[config.mk]
export PLATFORM = asap7
export DESIGN_NAME = known_ch_v2
export DESIGN_NICKNAME = d
export VERILOG_FILES = /design/src/rtl/known_ch_pkg.sv /design/src/rtl/known_ch_v2_better.sv /design/src/rtl/known_ch_v2.sv
export SDC_FILE = /design/constraint.sdc
export NUM_CORES = 1
export LEC_CHECK = 0
export BUFFER_PORTS_ARGS = -buffer_cell BUFx2_ASAP7_75t_R
export CORE_MARGIN = 2
export CORE_UTILIZATION = 55
export CORNER = BC
export DETAILED_ROUTE_END_ITERATION = 10
export PLACE_DENSITY = 0.78
export SETUP_SLACK_MARGIN = 20.0
export SYNTH_ARGS = -nofsm -noshare
export SYNTH_HDL_FRONTEND = slang
export SYNTH_SLANG_ARGS = --single-unit
[constraint.sdc]
# times in ps, capacitances in fF
create_clock -name clk -period 1470 [get_ports clk]
set_input_delay 73.5 -clock clk [delete_from_list [all_inputs] [get_ports clk]]
set_output_delay 73.5 -clock clk [all_outputs]
set_load 2 [all_outputs]
[src/rtl/known_ch_pkg.sv]
// Shared types and constants for the known-cluster-head table.
package known_ch_pkg;

    localparam int WORD_WIDTH = 16;
    localparam logic [WORD_WIDTH-1:0] HOPS_INVALID = 16'hFFFF;
    localparam logic [WORD_WIDTH-1:0] Q_ONE = 16'h4000;

    typedef struct packed {
        logic                  valid;
        logic [WORD_WIDTH-1:0] id;
        logic [WORD_WIDTH-1:0] hops;
        logic [WORD_WIDTH-1:0] q;
    } ch_entry_t;

endpackage

[src/rtl/known_ch_v2_better.sv]
// Pairwise CH preference: fewer hops, then higher Q, and on a full tie the
// newer (higher-index) entry wins.
module kch_better
    import known_ch_pkg::*;
(
    input  ch_entry_t older,
    input  ch_entry_t newer,
    output ch_entry_t winner
);

    logic newerWins;

    always_comb begin
        newerWins = 1'b0;
        if (newer.valid) begin
            if (!older.valid) begin
                newerWins = 1'b1;
            end else if (newer.hops < older.hops) begin
                newerWins = 1'b1;
            end else if ((newer.hops == older.hops) && (newer.q >= older.q)) begin
                newerWins = 1'b1;
            end
        end
        winner = newerWins ? newer : older;
    end

endmodule

[src/rtl/known_ch_v2.sv]
// Known cluster-head table with registered best-CH selection.
// Optional macro KCH_SELF_FILTER_EN drops advertisements carrying OWN_ID.
module known_ch_v2 #(
    parameter int WORD_WIDTH = 16,
    parameter int MAX_CH = 8,
    parameter logic [WORD_WIDTH-1:0] OWN_ID = 16'd12
) (
    input  logic                  clk,
    input  logic                  nrst,
    input  logic                  en_KCH,
    input  logic                  HB_reset,
    input  logic [WORD_WIDTH-1:0] fCH_ID,
    input  logic [WORD_WIDTH-1:0] fCH_Hops,
    input  logic [WORD_WIDTH-1:0] fCH_QValue,
    output logic [WORD_WIDTH-1:0] chosenCH,
    output logic [WORD_WIDTH-1:0] hopsfromCH
);

    import known_ch_pkg::*;

    localparam int IDX_W = (MAX_CH > 1) ? $clog2(MAX_CH) : 1;

    ch_entry_t slots [MAX_CH];
    ch_entry_t bestEntry;

    logic             selfAdvert;
    logic             accept;
    logic             matchHit;
    logic             freeHit;
    logic [IDX_W-1:0] matchIdx;
    logic [IDX_W-1:0] freeIdx;

`ifdef KCH_SELF_FILTER_EN
    assign selfAdvert = (fCH_ID == OWN_ID);
`else
    assign selfAdvert = 1'b0;
`endif

    assign accept = en_KCH && (fCH_Hops != HOPS_INVALID) && !selfAdvert;

    // Descending scan so the lowest free slot is the one left standing.
    always_comb begin
        matchHit = 1'b0;
        matchIdx = '0;
        freeHit  = 1'b0;
        freeIdx  = '0;
        for (int i = MAX_CH - 1; i >= 0; i--) begin
            if (slots[i].valid && (slots[i].id == fCH_ID)) begin
                matchHit = 1'b1;
                matchIdx = IDX_W'(i);
            end
            if (!slots[i].valid) begin
                freeHit = 1'b1;
                freeIdx = IDX_W'(i);
            end
        end
    end

    // Linear reduction chain; later slots sit on the 'newer' side.
    for (genvar g = 0; g < MAX_CH; g++) begin : gSel
        ch_entry_t best;
        if (g == 0) begin : gFirst
            assign best = slots[0];
        end else begin : gStage
            kch_better uBetter (
                .older (gSel[g-1].best),
                .newer (slots[g]),
                .winner(best)
            );
        end
    end

    assign bestEntry = gSel[MAX_CH-1].best;

    always_ff @(posedge clk) begin
        if (!nrst) begin
            for (int i = 0; i < MAX_CH; i++) begin
                slots[i].valid <= 1'b0;
            end
            chosenCH   <= '0;
            hopsfromCH <= HOPS_INVALID;
        end else begin
            if (HB_reset) begin
                for (int i = 0; i < MAX_CH; i++) begin
                    slots[i].valid <= 1'b0;
                end
            end else if (accept) begin
                if (matchHit) begin
                    slots[matchIdx].hops <= fCH_Hops;
                    slots[matchIdx].q    <= fCH_QValue;
                end else if (freeHit) begin
                    slots[freeIdx] <= '{valid: 1'b1, id: fCH_ID, hops: fCH_Hops, q: fCH_QValue};
                end
            end
            chosenCH   <= bestEntry.valid ? bestEntry.id : '0;
            hopsfromCH <= bestEntry.valid ? bestEntry.hops : HOPS_INVALID;
        end
    end

endmodule

After elaboration in Yosys (flattened, before gate mapping) --
Memories as Yosys holds them, arrays and structs flattened. Index checks and enable logic that the tools add are counted.
Storage, ports and cells: register bits after elaboration 32, bits in writable memories 392, input port bits 52, output and inout bits 32, word-level logic and storage cells 156, memories kept 1
Cells by class: $lt $le $gt $ge 14, equality and inequality tests 16, muxes and demuxes 96, bitwise operators 8, reduce and logical (&&, ||, !) cells 19
Memory list:
- slots | depth 8, width 49, rd ports 8, clocked after memory_dff 0, wr ports 8, line known_ch_v2.sv:23 | ch_entry_t slots [MAX_CH];
Operators with widths (count):
- 49-bit two-way mux | 9
- 16-bit equality test | 15
- 16-bit >= comparator | 7
- 16-bit less-than comparator | 7
- 49-bit OR reduction | 2
- 1-bit two-way mux | 67
- 3-bit two-way mux | 20
- 1-bit logical AND | 16
- 16-bit inequality test, second input constant | 1
- 1-bit OR | 8
- 2-bit AND reduction | 1

Longest topological paths before layout --
Gate-level depths: netlist of run 1. An unclocked memory read counts as a cell.
depth in word-level cells 51, mapped depth 60, depth with buffers taken out 45

Hierarchy --
From an unflattened synthesis of run 1, not the netlist that was laid out.
Second synthesis, totals: cell total of the unflattened synthesis 3816, area, all modules 446.746 µm²
By module, submodules not included:
- known_ch_v2 | times used 1, cells each 2227, area an instance 280.490 µm², seq. area each 123.638 µm²
- kch_better | times used 7, cells each 227, area an instance 23.751 µm², seq. area each 0.000 µm²

Worst setup path after synthesis of run 1 --
OpenSTA, ideal clock, no wires.
path type flip-flop to flip-flop, start point memory slots[0][15] in the netlist's numbering, end point register hopsfromCH[2], setup time 15.2 ps, arrival 1321.7 ps, data required time 1454.8 ps, setup slack 133.1 ps, stages on the path, launching flop included 57, path buffers 11, clock period less this slack 1336.9 ps, path through DFFHQNx1 XNOR2x1 OA211x2 OA211x2 AO221x1 AO21x1 BUFx3 AOI22x1 BUFx2 BUFx4f OA21x2 XNOR2x2 AND3x1 AND4x1 OAI21x1 AOI21x1 BUFx4f OA21x2 [... 21 more ...] BUFx2 AO221x1 OA21x2 OA222x2 AO31x2 NOR3x1 OR5x1 NAND2x1 BUFx3 OA211x2 AO21x1 XNOR2x2 OR5x1 OR5x1 AO211x2 AOI21x1 BUFx3 OA31x2
RTL lines:
- start: declaration | line known_ch_v2.sv:23
- end signal: assignment | line known_ch_v2.sv:96 | hopsfromCH <= bestEntry.valid ? bestEntry.hops : HOPS_INVALID;
- end: declaration | line known_ch_v2.sv:16 | output logic [WORD_WIDTH-1:0] hopsfromCH

==> metrics.md, run 1 <==
| Metric | Value |
|---|---|
| Status | `finished, final reports clean` |
| Critical path class | `reg -> reg` |
| Place WS | `-17.4 ps` |
| Final min period | `1432 ps` |
| Startpoint of the worst hold path | `fCH_QValue[0]` |
| #FFs+latches synth | `around 420` |
| R2r startpoint | `slots[1][15]` |
| Slew headroom | `16.7%` |
| Initial Util | `between 50% and 60%` |
| Worst Path Arrival | `1497 ps` |
| Max-slew violations | `0` |
| Clk Latency, worst-skew pair | `79 ps` |
| DRT Pass-1 Iters | `6` |
| M3 wire length | `4540 um` |
| Area Growth Syn to Fin | `3.16%` |
| Syn nets | `between 3,000 and 4,000` |
| Diodes inserted | `0` |
| Hold Buf Count CTS | `0` |
| Switching portion of total power | `29.1%` |
| Flop pwr share | `40.4%` |
| Hold Crit Class | `in -> reg` |
| Final cycle utilization of the critical path | `97.4%` |
| Post-route ant nets | `0` |
| Pint | `847 uW` |
| GPL Wtd Cong | `0.597` |
| MaxCap Viol Count | `0` |
| P per Cell Area | `2620 nW/um^2` |
| Clk slew on worst S/H paths | `about 16 ps` |
| Largest net degree at the start of global routing | `65` |
| Hold WS | `roughly 22 ps` |
| Vias in the first global route | `27,300` |
| DRT M2 WL | `about 4000 um` |
| Top sig layer | `M5` |
| Share of cells above drive strength 1 | `35.5%` |
| Root Driver | `BUFx8` |
| Die W | `about 32 um` |
| Switching power | `347 uW` |
| Layout net count | `between 3,000 and 4,000` |
| Die outline area | `1050 sq um` |
| Max Freq | `0.699 GHz` |
| Dpl cells | `between 3,000 and 4,000` |
| Buf/Inv on CP | `8` |
| Ys Warns | `1` |
| Clock network fraction of total power | `31.0%` |
| Final worst clock skew | `9.76 ps` |
| Worst setup startpoint | `slots[1][15]` |
| Setup TNS | `0 ps` |
| Final wirelength | `9770 um` |
| Cell Area, Synth | `~440 sq um` |
| Setup-failing EPs final | `0` |
| Required time worst endpoint | `1535 ps` |
| GRT Total Usage | `10.7%` |
| H-tree levels | `1` |
| Critical path peak fanout | `52` |
| Gr ovfl total | `0` |
| Non-Filler Instances | `3,784` |
| First-pass GRT wire length | `around 15,000 um` |
| Vias/cell | `8.51` |
| WL/cell | `2.58 um` |
| PnR worst setup slack | `38.5 ps` |
| HPWL after DPL | `7340 um` |
| Core ar. | `around 790 sq um` |
| DR WL M4 | `approximately 1100 um` |
| Port bufs | `83` |
| Inserted Clock Buffers | `24` |
| Async SR Flop Fraction | `0%` |
| Delay-heaviest family, CP | `compound AO/OA/AOI/OAI gates` |
| Critical Path Start Type | `register` |
| Post-synthesis sequential area ratio | `28.0%` |
| Fill cells | `4,059` |
| DR DRC count | `0` |
| Top FF cell, synth | `DFFHQNx1` |
| Clk sinks | `424` |
| Slew @ Worst Pin | `~270 ps` |
| Worst path max stage delay | `50 ps` |
| Comb pwr share | `about 29%` |
| Critical path's slowest cell | `DFFHQNx2` |
| Max IR drop VDD | `1.34 mV` |
| Die span in y | `~32 um` |
| Placed Area | `around 440 sq um` |
| Post-route cell area | `455 sq um` |
| Rows | `104` |
| Longest Clk Path Bufs | `3` |
| RSZ-0062 raised after global routing | `no` |
| Gate Count Post-Synth | `3,590` |
| Ports | `84` |
| Total number of vias | `32,200` |
| CP Capture Type | `register` |
| Mean Syn Cell Area | `0.123 sq um` |
| CTS tree | `built` |
| DR iter-0 viols | `971` |
| Hold Fails Final Rpt | `0` |
| Static Leak | `roughly 0.32 uW` |
| Post-synthesis cell type count | `45` |
registers in the layout, indices dropped and copies added (netlist names):
register	flops
slots	392
chosenCH	16
hopsfromCH	16
metal layers:
metal  track usage [%]  vias up
M7                   0        -
M6                   0        0
M5                1.13        0
M4                1.73      118
M3                20.7     2073
M2                28.3    17600
M1                   -    12400
per-stage QoR:
step           util [%]  power (uW)
2_1_floorplan         -         796
3_3_place_gp       55.4         831
3_5_place_dp       55.4         833
4_1_cts            57.0        1190
5_1_grt            57.4        1220
6_report           57.4        1190
kinds of logic (layout without fill, tap and decap cells):
group / Yosys count / count (layout) / share of synthesized area (%)
and+or+nand+nor: 1106 / 1106 / 22.8
buffers and inverters: 590 / 520 / 7.98
xor gates and xnor gates: 160 / 160 / 5.83
adders and majority gates: 41 / 41 / 1.22
DFF: 424 / 424 / 28.0
AOI/OAI and AO/OA: 1269 / 1272 / 34.1
placed cells by master, fill, tap and decap left out, drive strengths merged, types with 5 or more instances in the layout:
cell type	n
AOI22	12
AO22	36
OA21	357
XOR2	27
AO211	74
AO32	17
DFFHQN	424
OAI21	61
AO31	5
NOR2	212
AOI211	28
NAND2	371
AND2	158
OA211	117
MAJ	41
NOR3	20
AOI21	62
OR5	21
OR2	55
AND4	35
AO21	342
AND3	70
OA22	14
AO221	79
OAI22	30
OR3	108
AND5	6
AOI221	13
INV	298
OR4	43
NAND3	7
BUF	219
XNOR2	133
AO222	9
OA222	6
layout make-up:
type	instances	area [sq um]	share of cell area, %
Clock buffer	35	9.93	2.18
Clock inverter	8	1.60	0.352
Inverter	293	12.8	2.81
Multi-Input combinational cell	2579	284	62.3
Sequential cell	424	124	27.2
Tap cell	261	7.61	1.67
Timing Repair Buffer	184	16.1	3.53
worst paths after layout:
| path | cells after the start | end | slack, ps |
|---|---|---|---|
| worst max register to register | 53 | chosenCH[12] | 38 |
| worst min register to register | 1 | slots[5][48] | 40 |
| worst max-delay path | 53 | chosenCH[12] | 38 |
| worst min-delay path | 2 | slots[2][0] | 22 |
worst register-to-register path: cells and delay by family, from the launching register on:
kind	cells	stage delay (ps)
compound gates	29	762
xor+xnor	3	71
buf+inv	8	229
flops	1	50
simple gates	13	308
synthesized netlist by cell type, types with 36 or more instances:
library cell	instances	area, sq um
AND2x2	158	13.8
AND3x1	70	6.12
AO211x2	73	17.0
AO21x1	342	29.9
AO221x1	79	11.5
AO22x1	36	4.72
AOI21x1	60	7.00
BUFx2	266	19.4
DFFHQNx1	424	124
INVx1	293	12.8
MAJx2	41	5.38
NAND2x1	370	32.4
NOR2x1	212	18.5
OA211x2	117	13.6
OA21x2	357	36.4
OAI21x1	61	7.12
OR2x2	55	4.81
OR3x1	107	9.36
OR4x1	43	4.39
XNOR2x2	129	20.7
timing repair:
action,CTS,global route
setup endpoints to repair,32,32
setup buffers,3,30
resized for setup,13,12
pin swaps,4,13
cloned,2,2
power groups by stage:
stage	Sequential, uW	Clock, uW	Combinational, uW
floorplan	495	0	301
global placement	498	0	333
detailed placement	498	0	335
CTS	483	371	336
global route	483	383	354
finish	482	370	342
(Power assumes the default switching activity.)
==> run 2: changes to the inputs <==
--- a/config.mk
+++ b/config.mk
@@ -9,8 +9,10 @@
 export CORE_MARGIN = 2
 export CORE_UTILIZATION = 55
 export CORNER = BC
+export CTS_BUF_LIST = BUFx8_ASAP7_75t_R BUFx16f_ASAP7_75t_R
 export DETAILED_ROUTE_END_ITERATION = 10
 export PLACE_DENSITY = 0.78
+export RECOVER_POWER = 100
 export SETUP_SLACK_MARGIN = 20.0
 export SYNTH_ARGS = -nofsm -noshare
 export SYNTH_HDL_FRONTEND = slang
==> metrics.md, run 2 (same netlist as run 1, synthesis figures left out) <==
| Metric | Value |
|---|---|
| Status | `finished with violations` |
| Failing checks | `max-capacitance violations, max-slew violations` |
| Most frequent cells in the layout | `DFFHQNx1 (421), NAND2x1 (369), OA21x2 (357)` |
| RSZ-0062 raised after global routing | `no` |
| Placed Area | `approximately 440 sq um` |
| Max IR drop VDD | `approximately 1.3 mV` |
| WL/cell | `2.58 um` |
| Required time worst endpoint | `1535 ps` |
| MaxCap Viol Count | `1` |
| Longest Clk Path Bufs | `3` |
| Most common cell after layout, fill and taps aside | `DFFHQNx1` |
| CP Capture Type | `register` |
| Final min period | `1442 ps` |
| DRT Pass-1 Iters | `4` |
| Rows | `104` |
| P per Cell Area | `2580 nW/um^2` |
| Max FFs per register | `between 300 and 400` |
| M3 wire length | `4540 um` |
| Initial Util | `55.7%` |
| Port bufs | `83` |
| Delay-heaviest family, CP | `compound AO/OA/AOI/OAI gates` |
| Vias in the first global route | `between 20,000 and 30,000` |
| Area Growth Syn to Fin | `2.94%` |
| Hold WS | `roughly 23 ps` |
| First-pass GRT wire length | `14,800 um` |
| Worst path max stage delay | `50 ps` |
| DR iter-0 viols | `1,004` |
| Max Freq | `0.694 GHz` |
| Critical path's slowest cell | `DFFHQNx2` |
| H-tree levels | `1` |
| Hold Fails Final Rpt | `0` |
| Hold Crit Class | `in -> reg` |
| Clk sinks | `424` |
| Clk slew on worst S/H paths | `16 ps` |
| Ports | `84` |
| Die span in y | `32.3 um` |
| GRT Total Usage | `10.7%` |
| Final cycle utilization of the critical path | `98.1%` |
| GPL Wtd Cong | `0.597` |
| Core ar. | `793 sq um` |
| Critical path class | `reg -> reg` |
| Setup-failing EPs final | `0` |
| Total number of vias | `32,100` |
| Diodes inserted | `0` |
| CTS tree | `built` |
| Static Leak | `0.319 uW` |
| DR WL M4 | `1120 um` |
| Root Driver | `BUFx8` |
| Fill cells | `a little over 4,000` |
| Post-route ant nets | `0` |
| Critical path peak fanout | `52` |
| Post-route cell area | `454 sq um` |
| Largest net degree at the start of global routing | `65` |
| Share of cells above drive strength 1 | `35.2%` |
| Critical Path Start Type | `register` |
| Clk Latency, worst-skew pair | `78 ps` |
| Top reg by flops | `slots` |
| DRT M2 WL | `3960 um` |
| Die W | `32.3 um` |
| Final worst clock skew | `a little over 9 ps` |
| Final wirelength | `a little under 10,000 um` |
| Layout net count | `roughly 3,600` |
| Biggest regs | `slots: 392 flops, chosenCH: 16 flops, hopsfromCH: 16 flops` |
| Slew headroom | `-36.7%` |
| Max-slew violations | `65` |
| Die outline area | `between 1000 and 1500 sq um` |
| Vias/cell | `8.49` |
| Inserted Clock Buffers | `24` |
| Post-layout power | `about 1200 uW` |
| Gr ovfl total | `0` |
| Slew @ Worst Pin | `approximately 440 ps` |
| Worst Path Arrival | `1506 ps` |
| Buf/Inv on CP | `8` |
| DR DRC count | `0` |
| HPWL after DPL | `7340 um` |
run 2: cell count changes in the layout (fill, tap and decap cells not counted), sizes merged:
cell / before / now
BUF: 219 / 214
INV: 298 / 303
run 2: area by class of cell:
type                    instances  area, sq um  area share (%)
flip-flops and latches        424          124            27.2
repair buffers                184         16.0            3.52
multi-input cells            2579          284            62.4
inverters                     293         12.8            2.82
clock inverters                13         1.85           0.408
well taps                     261         7.61            1.68
clock buffers                  30         8.89            1.96
run 2: routing by layer:
layer | vias to the layer above | share of wire, % | GRT usage, %
M2 | 17600 | 41 | 28.3
M3 | 2004 | 46 | 20.7
M6 | 0 | 0 | 0
M7 | - | 0 | 0
M1 | 12400 | - | -
M4 | 125 | 11 | 1.75
M5 | 0 | 1.5 | 1.13
run 2: where the power goes:
group / leakage (uW) / internal (uW) / switching (uW)
sequential: 0.0552 / 461 / 21.8
clock: 0.00994 / 178 / 172
combinational: 0.254 / 188 / 154
run 2: stage by stage:
step / std cells / setup WS [ps] / utilization, % / setup TNS [ps]
global route: 3784 / 11.0 / 57.3 / 0
floorplan: 3590 / 133 / - / 0
detailed placement: 3704 / -17.4 / 55.4 / -349
CTS: 3752 / 22.7 / 56.9 / 0
finish: 3784 / 28.4 / 57.3 / 0
global placement: 3704 / -3.54 / 55.4 / -49.5
run 2: final timing paths:
path / slack [ps] / depth (start not counted) / end / from
worst min register to register: 41 / 1 / slots[5][48] / slots[5][48]
worst max register to register: 28 / 53 / chosenCH[12] / slots[1][15]
worst min-delay path: 23 / 2 / slots[6][5] / fCH_QValue[5]
worst max-delay path: 28 / 53 / chosenCH[12] / slots[1][15]
run 2: repair_timing:
action | CTS | global route
cloned | 2 | 2
hold endpoints to repair | 0 | 0
hold buffers | 0 | 0
endpoints found under the setup margin | 32 | 32
gates resized for setup | 13 | 12
pin swaps | 4 | 13
setup buffers | 3 | 30
==> run 3: changes to the inputs <==
--- a/config.mk
+++ b/config.mk
@@ -6,14 +6,18 @@
 export NUM_CORES = 1
 export LEC_CHECK = 0
 export BUFFER_PORTS_ARGS = -buffer_cell BUFx2_ASAP7_75t_R
+export CELL_PAD_IN_SITES_DETAIL_PLACEMENT = 0
+export CELL_PAD_IN_SITES_GLOBAL_PLACEMENT = 1
 export CORE_MARGIN = 2
-export CORE_UTILIZATION = 55
+export CORE_UTILIZATION = 51
 export CORNER = BC
 export CTS_BUF_LIST = BUFx8_ASAP7_75t_R BUFx16f_ASAP7_75t_R
+export CTS_CLUSTER_DIAMETER = 8
 export DETAILED_ROUTE_END_ITERATION = 10
-export PLACE_DENSITY = 0.78
+export PLACE_DENSITY = 0.87
 export RECOVER_POWER = 100
 export SETUP_SLACK_MARGIN = 20.0
+export SLEW_MARGIN = 20
 export SYNTH_ARGS = -nofsm -noshare
 export SYNTH_HDL_FRONTEND = slang
 export SYNTH_SLANG_ARGS = --single-unit
==> metrics.md, run 3 (same netlist as run 1, synthesis figures left out) <==
| Metric | Value |
|---|---|
| Gr ovfl total | `0` |
| Layout net count | `3,575` |
| Hold Buf Count CTS | `0` |
| MaxCap Viol Count | `0` |
| DR DRC count | `0` |
| DRT Pass-1 Iters | `6` |
| Worst Path Arrival | `1495 ps` |
| Status | `finished, final reports clean` |
| CP Capture Type | `register` |
| Largest net degree at the start of global routing | `65` |
| Initial Util | `51.6%` |
| Post-route ant nets | `0` |
| Diodes inserted | `0` |
| Vias/cell | `8.42` |
| CTS tree | `built` |
| Top reg by flops | `slots` |
| Biggest regs | `slots: 392 flops, chosenCH: 16 flops, hopsfromCH: 16 flops` |
| H-tree levels | `2` |
| Longest Clk Path Bufs | `3` |
| Vias in the first global route | `27,200` |
| Most frequent cells in the layout | `DFFHQNx1 (417), NAND2x1 (369), OA21x2 (357)` |
| Port bufs | `83` |
| Rows | `108` |
| First-pass GRT wire length | `roughly 15,000 um` |
| Area Growth Syn to Fin | `4.76%` |
| Critical path peak fanout | `41` |
| Root Driver | `BUFx8` |
| Delay-heaviest family, CP | `compound AO/OA/AOI/OAI gates` |
| Slew @ Worst Pin | `279 ps` |
| Multi-input gate area | `between 200 and 300 sq um` |
| M3 wire length | `around 4600 um` |
| Required time worst endpoint | `1531 ps` |
| Setup-failing EPs final | `0` |
| Clk sinks | `424` |
| Die span in y | `between 30 and 40 um` |
| Most common cell after layout, fill and taps aside | `DFFHQNx1` |
| End-of-flow core utilization | `54.1%` |
| Depth of the most critical reg-to-reg path | `55` |
| Clk Latency, worst-skew pair | `74 ps` |
| Ports | `84` |
| Inserted Clock Buffers | `36` |
| Die outline area | `1120 sq um` |
| Most used cell, CP | `OA211x2` |
| Final wirelength | `approximately 10,000 um` |
| Total number of vias | `approximately 32,000` |
| Static Leak | `approximately 0.33 uW` |
| DR iter-0 viols | `936` |
| Buf/Inv on CP | `11` |
| Hold Fails Final Rpt | `0` |
| Fill cells | `between 4,000 and 5,000` |
| Hold depth | `2` |
| Final worst clock skew | `8.88 ps` |
| Core ar. | `855 sq um` |
| Die W | `between 30 and 40 um` |
| Share of cells above drive strength 1 | `36.0%` |
| P per Cell Area | `2780 nW/um^2` |
| Worst path max stage delay | `52 ps` |
| Critical path class | `reg -> reg` |
| Max-slew violations | `0` |
| Max IR drop VDD | `1.28 mV` |
| Final cycle utilization of the critical path | `97.5%` |
| Final min period | `1434 ps` |
| GRT Total Usage | `between 10% and 20%` |
| Critical path depth | `55` |
| Place WS | `-27.8 ps` |
| FF+latch area | `124 sq um` |
| Critical path's slowest cell | `DFFHQNx1` |
| Critical Path Start Type | `register` |
| Hold WS | `roughly 28 ps` |
| Hold Crit Class | `in -> reg` |
| RSZ-0062 raised after global routing | `no` |
| PnR worst setup slack | `36.1 ps` |
| GPL Wtd Cong | `0.593` |
| Post-layout power | `1290 uW` |
| DR WL M4 | `1020 um` |
| Max FFs per register | `392` |
| DRT M2 WL | `roughly 4300 um` |
| WL/cell | `2.62 um` |
| Clk slew on worst S/H paths | `13 ps` |
| Slew headroom | `12.7%` |
| HPWL after DPL | `7460 um` |
| Max Freq | `0.697 GHz` |
run 3: per-stage QoR:
stage,instance area [sq um],setup TNS [ps],instances
CTS,458,0,3780
global placement,440,-519,3711
global route,462,0,3821
detailed placement,440,-733,3711
floorplan,441,0,3590
finish,462,0,3821
run 3: final cells by class:
class	instances	area share, %
clock buffers	42	2.66
inverters	293	2.77
repair buffers	191	3.77
multi-input cells	2577	61.2
well taps	271	1.71
clock inverters	23	1.11
flip-flops and latches	424	26.8
run 3: power by group:
group          leakage (uW)  total, uW  internal, uW  switching, uW
sequential           0.0553        484           462           21.9
combinational         0.256        344           190            154
clock                0.0147        457           251            206
total                 0.326       1290           903            382
run 3: repair_timing:
action / CTS / global route
cloned: 1 / 3
pin swaps: 4 / 14
setup buffers: 3 / 38
gates resized for setup: 16 / 32
setup endpoints to repair: 32 / 32
run 3: layer usage:
| layer | share of wire, % | up-vias | track usage (%) |
|---|---|---|---|
| M1 | - | 12400 | - |
| M2 | 43 | 17800 | 27.7 |
| M3 | 46 | 1862 | 19.3 |
| M4 | 10 | 133 | 1.73 |
| M5 | 1.6 | 2 | 1.24 |
| M6 | 0 | 0 | 0 |
| M7 | 0 | - | 0 |
run 3: path summary, 6_finish.rpt:
path                               startpoint           end  slack (ps)
worst max register to register   slots[1][25]   chosenCH[7]          36
worst min register to register   slots[5][48]  slots[5][48]          41
worst max-delay path             slots[1][25]   chosenCH[7]          36
worst min-delay path            fCH_QValue[9]   slots[1][9]          28
